<file path="src/rtl/alu_mb_pkg.sv">
// Purpose : shared types and constants for the multi-byte ALU sequencer.
// Latency : n/a (package only).
// Backpr. : n/a (package only).
//
// Contents: mb_op_e wide-op encoding, 8-bit ALU command codes, sequencer state
//           enum, and small decode helpers used by alu_mb_seq.
package alu_mb_pkg;

  // Wide operation requested by the control unit; 3'b111 is left unassigned
  // and reported as an illegal op.
  typedef enum logic [2:0] {
    OP_ADD = 3'd0,
    OP_SHL = 3'd1,
    OP_SHR = 3'd2,
    OP_AND = 3'd3,
    OP_OR  = 3'd4,
    OP_XOR = 3'd5,
    OP_CMP = 3'd6
  } mb_op_e;

  // Command codes understood by the external 8-bit ALU.
  localparam logic [3:0] ALU_ADD = 4'b0000;
  localparam logic [3:0] ALU_LSH = 4'b0001;
  localparam logic [3:0] ALU_RSH = 4'b0010;
  localparam logic [3:0] ALU_OR  = 4'b0100;
  localparam logic [3:0] ALU_XOR = 4'b0101;
  localparam logic [3:0] ALU_AND = 4'b0110;
  localparam logic [3:0] ALU_CMP = 4'b1101;
  localparam logic [3:0] ALU_NOP = 4'b1111;

  typedef enum logic [1:0] {
    IDLE = 2'd0,
    RUN  = 2'd1,
    DONE = 2'd2
  } seq_state_e;

  function automatic logic op_is_legal(input logic [2:0] op);
    return (op != 3'b111);
  endfunction

  // Ops whose carry/shift bit ripples from byte to byte and ends up in cout.
  function automatic logic op_chains(input logic [2:0] op);
    return (op == OP_ADD) || (op == OP_SHL) || (op == OP_SHR);
  endfunction

  function automatic logic [3:0] alu_cmd_of(input logic [2:0] op);
    logic [3:0] cmd;
    cmd = ALU_NOP;
    case (op)
      OP_ADD:  cmd = ALU_ADD;
      OP_SHL:  cmd = ALU_LSH;
      OP_SHR:  cmd = ALU_RSH;
      OP_AND:  cmd = ALU_AND;
      OP_OR:   cmd = ALU_OR;
      OP_XOR:  cmd = ALU_XOR;
      OP_CMP:  cmd = ALU_CMP;
      default: cmd = ALU_NOP;
    endcase
    return cmd;
  endfunction

endpackage

</file>
<file path="src/rtl/alu_mb_seq.sv">
// Purpose : steps an external combinational 8-bit ALU one byte per cycle to run an NBYTES-wide op.
// Latency : done pulses NBYTES+1 cycles after the cycle start is presented (1 cycle for an illegal op).
// Backpr. : ready=1 only in IDLE; start outside IDLE is dropped, nothing is queued.
//
// Ports:
//   clk, reset_n               clock, async active-low reset
//   start/ready                op request handshake (accepted when both high)
//   op, opa, opb, cin          op code, wide operands, first-byte carry/shift-in
//   alu_cmd/a/b/sc             drive to the ALU for the current byte (NOP/0 outside RUN)
//   alu_rslt/sc_in/eq          ALU response for the current byte
//   result, cout, eq, err      registered wide result; valid when done pulses, held until next start
//   done                       one-cycle completion pulse
module alu_mb_seq
  import alu_mb_pkg::*;
#(
  parameter int NBYTES = 2
) (
  input  logic                  clk,
  input  logic                  reset_n,
  input  logic                  start,
  output logic                  ready,
  input  logic [2:0]            op,
  input  logic [8*NBYTES-1:0]   opa,
  input  logic [8*NBYTES-1:0]   opb,
  input  logic                  cin,
  output logic [3:0]            alu_cmd,
  output logic [7:0]            alu_a,
  output logic [7:0]            alu_b,
  output logic                  alu_sc,
  input  logic [7:0]            alu_rslt,
  input  logic                  alu_sc_in,
  input  logic                  alu_eq,
  output logic [8*NBYTES-1:0]   result,
  output logic                  cout,
  output logic                  eq,
  output logic                  err,
  output logic                  done
);

  localparam int W     = 8 * NBYTES;
  localparam int IDX_W = $clog2(NBYTES) + 1;

  seq_state_e         r_state;
  logic [2:0]         r_op;
  logic [W-1:0]       r_opa;
  logic [W-1:0]       r_opb;
  logic               r_carry;
  logic [IDX_W-1:0]   r_idx;
  logic [W-1:0]       r_result;
  logic               r_cout;
  logic               r_eq;
  logic               r_err;
  logic               r_done;

  logic [IDX_W-1:0]   w_byte_sel;
  logic               w_last;
  logic [3:0]         w_cmd;
  logic [7:0]         w_a;
  logic [7:0]         w_b;
  logic               w_sc;

  // Right shifts must see the MSB byte first so the shifted-out bit can
  // enter the top of the next lower byte.
  assign w_byte_sel = (r_op == OP_SHR) ? (IDX_W'(NBYTES - 1) - r_idx) : r_idx;
  assign w_last     = (r_idx == IDX_W'(NBYTES - 1));

  // ALU drive. r_carry holds cin for byte 0 and the previous byte's sc_o
  // afterwards, so one register covers the whole chain.
  always_comb begin
    w_cmd = ALU_NOP;
    w_a   = '0;
    w_b   = '0;
    w_sc  = 1'b0;
    if (r_state == RUN) begin
      w_cmd = alu_cmd_of(r_op);
      for (int b = 0; b < NBYTES; b++) begin
        if (int'(w_byte_sel) == b) begin
          w_a = r_opa[8*b +: 8];
          w_b = r_opb[8*b +: 8];
        end
      end
      if ((r_op == OP_SHL) || (r_op == OP_SHR)) begin
        w_b = '0;
      end
      if (op_chains(r_op)) begin
        w_sc = r_carry;
      end
    end
  end

  always_ff @(posedge clk or negedge reset_n) begin
    if (!reset_n) begin
      r_state  <= IDLE;
      r_op     <= 3'd0;
      r_opa    <= '0;
      r_opb    <= '0;
      r_carry  <= 1'b0;
      r_idx    <= '0;
      r_result <= '0;
      r_cout   <= 1'b0;
      r_eq     <= 1'b0;
      r_err    <= 1'b0;
      r_done   <= 1'b0;
    end else begin
      r_done <= 1'b0;
      case (r_state)
        IDLE: begin
          if (start) begin
            r_op     <= op;
            r_opa    <= opa;
            r_opb    <= opb;
            r_carry  <= cin;
            r_idx    <= '0;
            r_result <= '0;
            r_cout   <= 1'b0;
            r_eq     <= (op == OP_CMP);
            r_err    <= 1'b0;
            if (op_is_legal(op)) begin
              r_state <= RUN;
            end else begin
              r_state <= DONE;
              r_err   <= 1'b1;
              r_done  <= 1'b1;
            end
          end
        end
        RUN: begin
          r_carry <= alu_sc_in;
          // CMP produces only the equality flag; its result stays cleared.
          if (r_op == OP_CMP) begin
            r_eq <= r_eq & alu_eq;
          end else begin
            for (int b = 0; b < NBYTES; b++) begin
              if (int'(w_byte_sel) == b) begin
                r_result[8*b +: 8] <= alu_rslt;
              end
            end
          end
          if (w_last) begin
            r_state <= DONE;
            r_done  <= 1'b1;
            if (op_chains(r_op)) begin
              r_cout <= alu_sc_in;
            end
          end else begin
            r_idx <= r_idx + IDX_W'(1);
          end
        end
        DONE: begin
          r_state <= IDLE;
        end
        default: begin
          r_state <= IDLE;
        end
      endcase
    end
  end

  assign ready   = (r_state == IDLE);
  assign alu_cmd = w_cmd;
  assign alu_a   = w_a;
  assign alu_b   = w_b;
  assign alu_sc  = w_sc;
  assign result  = r_result;
  assign cout    = r_cout;
  assign eq      = r_eq;
  assign err     = r_err;
  assign done    = r_done;

endmodule

</file>
<file path="config.mk">
export PLATFORM = asap7
export DESIGN_NAME = alu_mb_seq
export DESIGN_NICKNAME = d
export VERILOG_FILES = /design/src/rtl/alu_mb_pkg.sv /design/src/rtl/alu_mb_seq.sv
export SDC_FILE = /design/constraint.sdc
export NUM_CORES = 1
export LEC_CHECK = 0
export ABC_AREA = 1
export BUFFER_PORTS_ARGS = -buffer_cell BUFx3_ASAP7_75t_R
export CAP_MARGIN = 15
export CORE_ASPECT_RATIO = 0.8
export CORE_MARGIN = 1
export CORE_UTILIZATION = 30
export CORNER = BC
export CTS_CLUSTER_SIZE = 24
export DETAILED_ROUTE_END_ITERATION = 8
export SLEW_MARGIN = 20
export SYNTH_ARGS = -nofsm -noshare
export SYNTH_HDL_FRONTEND = slang
export SYNTH_SLANG_ARGS = --single-unit
</file>
<file path="constraint.sdc">
# times in ps, capacitances in fF
create_clock -name clk -period 250 [get_ports clk]
set_clock_uncertainty 10 [all_clocks]
set_input_delay 12.5 -clock clk [delete_from_list [all_inputs] [get_ports clk]]
set_output_delay 12.5 -clock clk [all_outputs]
set_load 2 [all_outputs]
</file>
==> flow_summary.toml, run 1 <==
[outcome]
run_status = "complete, no violations"

[timing]
worst_slew_pin_slew_ps = 200.4
hold_viol = 0
setup_violations = 0
max-slew-margin-rel_pct = 37.37
fin_crit_sh_pct = 98.81
final-max-slew-violation-count = 0
period_minus_slack_ps = 247.0
rsz0062_at_grt = "true"
timing.fmax_mhz = 4048
tns_ps = 0

[detailed_routing]
drtIter0Drc = 71
routed_wl_microns = 1147
firstDrtPassIters = 4
final_antenna_net_count = 0
vias_per_cell = 5.519
drc_errors = 0
wl_per_cell_microns = 1.546
vias = 4095

[critical_path]
worstRegToRegCells = 5
r2r_start = "r_state[1]"
crit_path_start_kind = "flop"
crit_type = "flop to output pin"
ff2ff_setup_slack_ps = 38
cp-end-kind = "output pin"
cp_max_fo = 8
timing.rr.end = "r_opa[13]"
crit_arrival_ps = 225
crit_required_ps = 228

[layout]
final_nets = 704
drive_gt1_share_pct = 48.48
utilization_pct = 47.54
antennaDiodeCount = 0
synthToLayoutAreaGrowth_pct = 54.81

[hold_path]
holdPathEnd = "r_opb[4]"
holdCritPathClass = "input port to flop"
hold_path_startpoint = "opb[4]"
hold_path_depth = 5

[synthesis]
ys_async_sr_fraction_pct = 100.0
synthXorXnorAreaFrac_pct = 0.6695
yosysMostFrequentCell = "NOR2x1"
ys_ff_latch = 60
synth_adder_area_share_pct = 0
yosys.area.top_type_share_pct = 47.47
synth_compound_area_share_pct = 19.87
avgSynthCellArea_sq_um = 0.1393
synth_comb_area_leader = "simple AND/OR/NAND/NOR gates"
synth_simple_gate_area_share_pct = 25.08
synth_area_leaders = "DFFASRHQNx1, NOR2x1, AO21x1"
synth_flop_cell = "DFFASRHQNx1"
synthCells = 344
yosysWarnings = 1
synthTopCellsByCount = "NOR2x1, DFFASRHQNx1, AO21x1"
ys_seq_area_share_pct = 47.47
ys_types = 23
yosysTopAreaCell = "DFFASRHQNx1"
synth_area_sq_um = 47.91

[pwr]
leakage_nw = 38.71
p_per_area_nw_per_um2 = 34180
ir_drop_v = 0.008244

[die]
row_count = 41
die_h_microns = 13.30
die_width_microns = 16.13
core_area_sq_um = 156.0
initial_utilization_pct = 30.71
die-area_sq_um = 214.5
ios = 91

[clock_network]
cts_buffer_depth = 2
clock-sinks = 60
htree_levels = 3
root_buffer = "BUFx4"
cts.clk_slew.worst_paths_ps = 16
cts_buffers = 9
insertion_delay_ps = 47
cts_tree = "done"

[global_route]
grt_pass1_vias = 3956
grt_overflow_total = 0
grt_pass1_wl_microns = 1835
grt_max_degree = 61
grt_usage_pct = 6.626

[placed_design]
numPortBuffers = 90
dp_hpwl_microns = 783.1
gp_congestion = 0.5376

[run]
drv_cap = 0
==> state kept, by name (all words and copies together), names as in the netlist <==
register / count
cout: 1
r_opb: 16
err: 1
eq: 1
done: 1
r_op: 3
r_carry: 1
r_state: 2
result: 16
r_opa: 16
r_idx: 2
==> through the flow <==
stage	std cells	setup WS (ps)	total power, mW	area [sq um]	hold WS, ps
detailed placement	567	26.27	1.987	60.32	16.59
global placement	567	29.74	1.978	60.32	16.36
CTS	709	0.3324	2.504	71.65	-18.56
finish	742	2.971	2.535	74.17	2.743
global route	742	-7.013	2.641	74.17	0.007071
floorplan	403	53.25	1.697	50.49	-14.40
==> cells by family after synthesis <==
| family | after synthesis |
|---|---|
| buffers and inverters | 53 |
| and+or+nand+nor | 133 |
| DFF | 60 |
| AOI/OAI and AO/OA | 95 |
| other | 1 |
| xor gates and xnor gates | 2 |
==> report_power, final <==
part / switching, mW / leakage [nW] / internal [mW] / total (mW)
Combinational: 0.796 / 30.5 / 0.762 / 1.56
Clock: 0.145 / 1.55 / 0.167 / 0.312
Sequential: 0.110 / 6.70 / 0.556 / 0.666
==> worst max path at each step <==
stage                       start  endpoint  slack [ps]  cells past startpoint
after CTS                 r_op[1]  alu_a[1]         0.3                      8
after global routing      r_op[1]  alu_a[2]          -7                      8
after floorplan           r_op[1]  alu_a[0]          53                      7
after detailed placement  r_op[0]  alu_b[0]          26                      7
after global placement    r_op[0]  alu_b[6]          30                      7
final                     r_op[1]  alu_a[2]           3                      8
==> timing repair <==
item	in CTS	in global routing
setup endpoints to repair	16	16
resized for setup	4	3
setup buffers	7	3
hold buffers	119	29
pin swaps	2	2
hold endpoints to repair	118	28
cloned	0	1
==> critical path, stage by stage, from the launching register on <==
cell	delay, ps
DFFASRHQNx1	53
INVx3	15
NAND3x2	16
NOR2x1	11
OAI21x1	18
BUFx6f	21
NOR2x1	9
OA21x2	17
BUFx3	13
==> cell type report <==
| class | count | area, sq um |
|---|---|---|
| clock inverters | 4 | 0.3499 |
| tie cells | 60 | 2.624 |
| inverters | 32 | 1.502 |
| flip-flops and latches | 60 | 22.74 |
| repair buffers | 262 | 21.11 |
| fillers | 828 | 81.85 |
| multi-input cells | 230 | 21.88 |
| well taps | 82 | 2.391 |
| clock buffers | 12 | 1.560 |
==> cell usage in the layout, fill, tap and decap left out, types with 14 or more instances in the layout <==
cell / instances
AO21x1: 48
AOI21x1: 14
BUFx2: 148
BUFx3: 108
DFFASRHQNx1: 60
INVx1: 27
NAND2x1: 36
NOR2x1: 61
OAI21x1: 20
OR2x2: 16
TIEHIx1: 60
==> routing by layer <==
layer	wire [microns]	share of wire [%]	GRT usage [%]
M2	468	41	14.66
M3	527	46	12.35
M4	81	7.1	2.728
M5	67	5.8	3.053
M6	1	0.087	0
M7	0	0	0
Power figures use the tool's default switching activity.
==> run 2, diff against run 1 <==
--- a/config.mk
+++ b/config.mk
@@ -14,6 +14,7 @@
 export CORNER = BC
 export CTS_CLUSTER_SIZE = 24
 export DETAILED_ROUTE_END_ITERATION = 8
+export PLACE_DENSITY = 0.49
 export SLEW_MARGIN = 20
 export SYNTH_ARGS = -nofsm -noshare
 export SYNTH_HDL_FRONTEND = slang
==> flow_summary.toml, run 2 (synthesis results as in run 1) <==
[timing]
setup_violations = 0
hold_viol = 0
fin_crit_sh_pct = 98.40
timing.fmax_mhz = 4065
max-slew-margin-rel_pct = 64.46
hold-worst-slack_ps = 2.531
period_minus_slack_ps = 246.0
tns_ps = 0
rsz0062_at_grt = "true"
worst_slew_pin_slew_ps = 113.7
final-max-slew-violation-count = 0
setup_slack_ps = 3.997

[clock_network]
cts_tree = "done"
insertion_delay_ps = 46
root_buffer = "BUFx4"
cts_buffers = 9
cts.clk_slew.worst_paths_ps = 15
cts_buffer_depth = 2
clock-sinks = 60
htree_levels = 3

[layout]
synthToLayoutAreaGrowth_pct = 53.16
design_area_sq_um = 73.38
instances_no_fill = 730
multi_input_area_sq_um = 22.00
final_common_cell = "BUFx2"
drive_gt1_share_pct = 47.84
nFillCells = 868
antennaDiodeCount = 0
final_nets = 693
layout_common_cells = "BUFx2, BUFx3, DFFASRHQNx1, TIEHIx1, NOR2x1"
utilization_pct = 47.03
seqCellArea_sq_um = 22.74

[placed_design]
post-place-ws_ps = 27.73
dp_cells = 563
numPortBuffers = 90
dp_hpwl_microns = 757.4
postPlaceCellArea_sq_um = 59.85
gp_congestion = 0.5190

[pwr]
power_mw = 2.537
ir_drop_v = 0.009284
leakage_nw = 38.23
p_per_area_nw_per_um2 = 34580

[global_route]
grt_max_degree = 45
grt_pass1_wl_microns = 1861
grt_usage_pct = 6.790
grt_pass1_vias = 3901
grt_overflow_total = 0

[detailed_routing]
routed_wl_microns = 1155
wl_m2_microns = 512
drc_errors = 0
wl_m4_microns = 73
vias_per_cell = 5.501
firstDrtPassIters = 3
drtIter0Drc = 36
vias = 4016
wl_m3_microns = 511
wl_per_cell_microns = 1.582
final_antenna_net_count = 0

[critical_path]
crit_type = "flop to output pin"
crit_arrival_ps = 224
crit_required_ps = 228
cp_max_fo = 8
cp-end-kind = "output pin"
crit_path_start_kind = "flop"

[hold_path]
holdCritPathClass = "input port to flop"

[die]
ios = 91
die_h_microns = 13.30
die-area_sq_um = 214.5
row_count = 41
die_width_microns = 16.13
initial_utilization_pct = 30.71
core_area_sq_um = 156.0

[outcome]
run_status = "complete, no violations"

[run]
drv_cap = 0
-- run 2: cell types whose count changed in the layout (fill, tap and decap cells not counted), sizes merged --
cell,change
BUF,-8
INV,-4
-- run 2: worst paths after layout --
kind	endpoint	slack, ps	cells past startpoint	start
max	alu_a[6]	4	8	r_op[1]
min in group asynchronous	r_opb[13]	11	6	reset_n
max reg2reg	r_opa[5]	32	6	r_state[1]
min reg2reg	result[4]	36	3	result[4]
min	r_opb[7]	3	5	opb[7]
max in group asynchronous	r_opb[6]	149	7	reset_n
-- run 2: report_power, final --
| group | switching (mW) | internal (mW) |
|---|---|---|
| Clock | 0.128 | 0.185 |
| Sequential | 0.108 | 0.556 |
| Combinational | 0.801 | 0.760 |
| Total | 1.04 | 1.50 |
-- run 2: cell type report --
class	count	area share, %
clock buffers	15	2.563
inverters	32	2.066
multi-input cells	230	29.98
flip-flops and latches	60	31.00
well taps	82	3.258
tie cells	60	3.576
repair buffers	251	27.56
-- run 2: repair_timing --
action                                 in CTS  in global routing
pin swaps                                   0                 11
setup endpoints to repair                  16                 16
hold buffers                              118                 21
gates resized for setup                     3                 13
setup buffers                               7                  4
cloned                                      0                  2
endpoints found under the hold margin     118                 21
-- run 2: worst max-delay path, cell delays in order (launching register included) --
cell,delay [ps]
DFFASRHQNx1,50
INVx3,14
NAND3x2,18
NOR2x1,11
OAI21x1,20
BUFx6f,21
NOR2x1,8
OA21x2,18
BUFx3,13
-- run 2: per-layer routing --
metal  global-route usage (%)  part of all wire [%]  vias to the layer above
M1                          -                     -                     1630
M2                      15.92                    44                     2155
M3                      12.04                    44                      171
M4                      3.110                   6.3                       60
M5                      2.615                   5.0                        0
M6                          0                     0                        0
M7                          0                     0                        -
==> run 3, diff against run 2 <==
--- a/config.mk
+++ b/config.mk
@@ -10,11 +10,12 @@
 export CAP_MARGIN = 15
 export CORE_ASPECT_RATIO = 0.8
 export CORE_MARGIN = 1
-export CORE_UTILIZATION = 30
+export CORE_UTILIZATION = 45
 export CORNER = BC
 export CTS_CLUSTER_SIZE = 24
 export DETAILED_ROUTE_END_ITERATION = 8
-export PLACE_DENSITY = 0.49
+export PLACE_DENSITY = 0.75
+export RECOVER_POWER = 100
 export SLEW_MARGIN = 20
 export SYNTH_ARGS = -nofsm -noshare
 export SYNTH_HDL_FRONTEND = slang
==> flow_summary.toml, run 3 (synthesis results as in run 1) <==
[clock_network]
cts_buffer_depth = 2
insertion_delay_ps = 45
cts.clk_slew.worst_paths_ps = 16
clock-sinks = 60
cts_tree = "done"
root_buffer = "BUFx4"
htree_levels = 3
cts_buffers = 9

[layout]
antennaDiodeCount = 0
final_nets = 687
nFillCells = 514
design_area_sq_um = 72.16
synthToLayoutAreaGrowth_pct = 50.61
seqCellArea_sq_um = 22.74
final_common_cell = "BUFx2"
layout_common_cells = "BUFx2, BUFx3, DFFASRHQNx1, TIEHIx1, NOR2x1"
instances_no_fill = 708
multi_input_area_sq_um = 21.93
drive_gt1_share_pct = 46.88

[pwr]
ir_drop_v = 0.008598
p_per_area_nw_per_um2 = 34960
leakage_nw = 37.35

[placed_design]
postPlaceCellArea_sq_um = 59.47
post-place-ws_ps = 28.23
dp_hpwl_microns = 703.7
numPortBuffers = 90
dp_cells = 548
gp_congestion = 0.5420

[timing]
final-max-slew-violation-count = 0
rsz0062_at_grt = "true"
setup_slack_ps = 2.700
fin_crit_sh_pct = 98.92
tns_ps = 0
setup_violations = 0
max-slew-margin-rel_pct = 29.94
hold_viol = 0
timing.fmax_mhz = 4044
worst_slew_pin_slew_ps = 224.2
period_minus_slack_ps = 247.3

[die]
ios = 91
initial_utilization_pct = 46.75
die_h_microns = 11.23
row_count = 33
die-area_sq_um = 152.0
core_area_sq_um = 102.5
die_width_microns = 13.54

[critical_path]
ff2ff_setup_slack_ps = 13
timing.rr.end = "r_opa[11]"
crit_type = "flop to output pin"
cp_top_family = "flip-flops"
crit_arrival_ps = 225
crit_chain = "NAND3x2 -> NOR2x1 -> OAI21x1 -> BUFx6f -> NOR2x1 -> OA21x2 -> BUFx3"
crit_slowest_cell = "DFFASRHQNx1"
crit_path_start_kind = "flop"
r2r_start = "r_state[1]"
crit_buf_inv = 2
worstRegToRegCells = 6
max_stage_delay_ps = 59
cp-end-kind = "output pin"
crit_required_ps = 228
cp_max_fo = 8
crit_top_cell = "NOR2x1"

[hold_path]
holdCritPathClass = "input port to flop"
hold_path_startpoint = "opa[15]"
holdPathEnd = "r_opa[15]"
hold_path_depth = 5

[detailed_routing]
vias = 4102
wl_m2_microns = 381
wl_per_cell_microns = 1.537
wl_m3_microns = 548
drc_errors = 0
vias_per_cell = 5.794
routed_wl_microns = 1088
final_antenna_net_count = 0
wl_m4_microns = 105
firstDrtPassIters = 2
drtIter0Drc = 29

[global_route]
grt_pass1_vias = 4014
grt_pass1_wl_microns = 1761
grt_usage_pct = 8.949
grt_overflow_total = 0
grt_max_degree = 61

[outcome]
run_status = "complete, no violations"

[run]
drv_cap = 0
## run 3: where the power goes
| group | internal [mW] | switching, mW | leakage (nW) |
|---|---|---|---|
| clock network | 0.188 | 0.132 | 1.64 |
| logic | 0.741 | 0.787 | 29.0 |
| registers | 0.557 | 0.117 | 6.70 |
## run 3: final cells by class
cell class,count,area share (%)
well taps,66,2.667
repair buffers,245,27.02
tie cells,60,3.637
clock buffers,13,2.485
flip-flops and latches,60,31.52
inverters,32,2.061
multi-input cells,230,30.39
clock inverters,2,0.2223
## run 3: layer usage
metal,track usage [%],vias up,share of wire [%]
M4,3.652,63,9.7
M3,18.78,254,50
M6,0,0,0
M7,0,-,0
M2,18.63,2167,35
M1,-,1618,-
M5,2.706,0,4.9
## run 3: worst max path at each step
| stage | start | slack [ps] | cells past startpoint | endpoint |
|---|---|---|---|---|
| floorplan | r_op[1] | 53 | 7 | alu_a[0] |
| global placement | r_op[0] | 31 | 7 | alu_b[4] |
| detailed placement | r_op[0] | 28 | 8 | alu_b[5] |
| CTS | r_op[0] | 0.5 | 8 | alu_b[7] |
| global route | r_op[0] | -5 | 7 | alu_a[1] |
| finish | r_op[0] | 3 | 7 | alu_a[1] |
## run 3: repair_timing
action,CTS,global route
gates resized for setup,5,11
setup buffers,9,3
hold buffers,115,16
gates cloned,0,2
setup endpoints to repair,16,16
endpoints found under the hold margin,118,20
pin swaps,0,6
## run 3: stage by stage
step	power [mW]	util, %	hold WS (ps)
3_3_place_gp	1.941	58.03	16.28
3_5_place_dp	1.953	58.03	16.49
6_report	2.522	70.41	3.777
2_1_floorplan	1.697	-	-14.40
5_1_grt	2.614	70.41	2.183
4_1_cts	2.486	69.04	-16.15
## run 3: worst reg2reg max path: cells and delay by family (launching register included)
family | cells | stage delay, ps
buffers and inverters | 3 | 91
and+or+nand+nor | 2 | 70
AOI/OAI and AO/OA | 1 | 17
DFF | 1 | 46
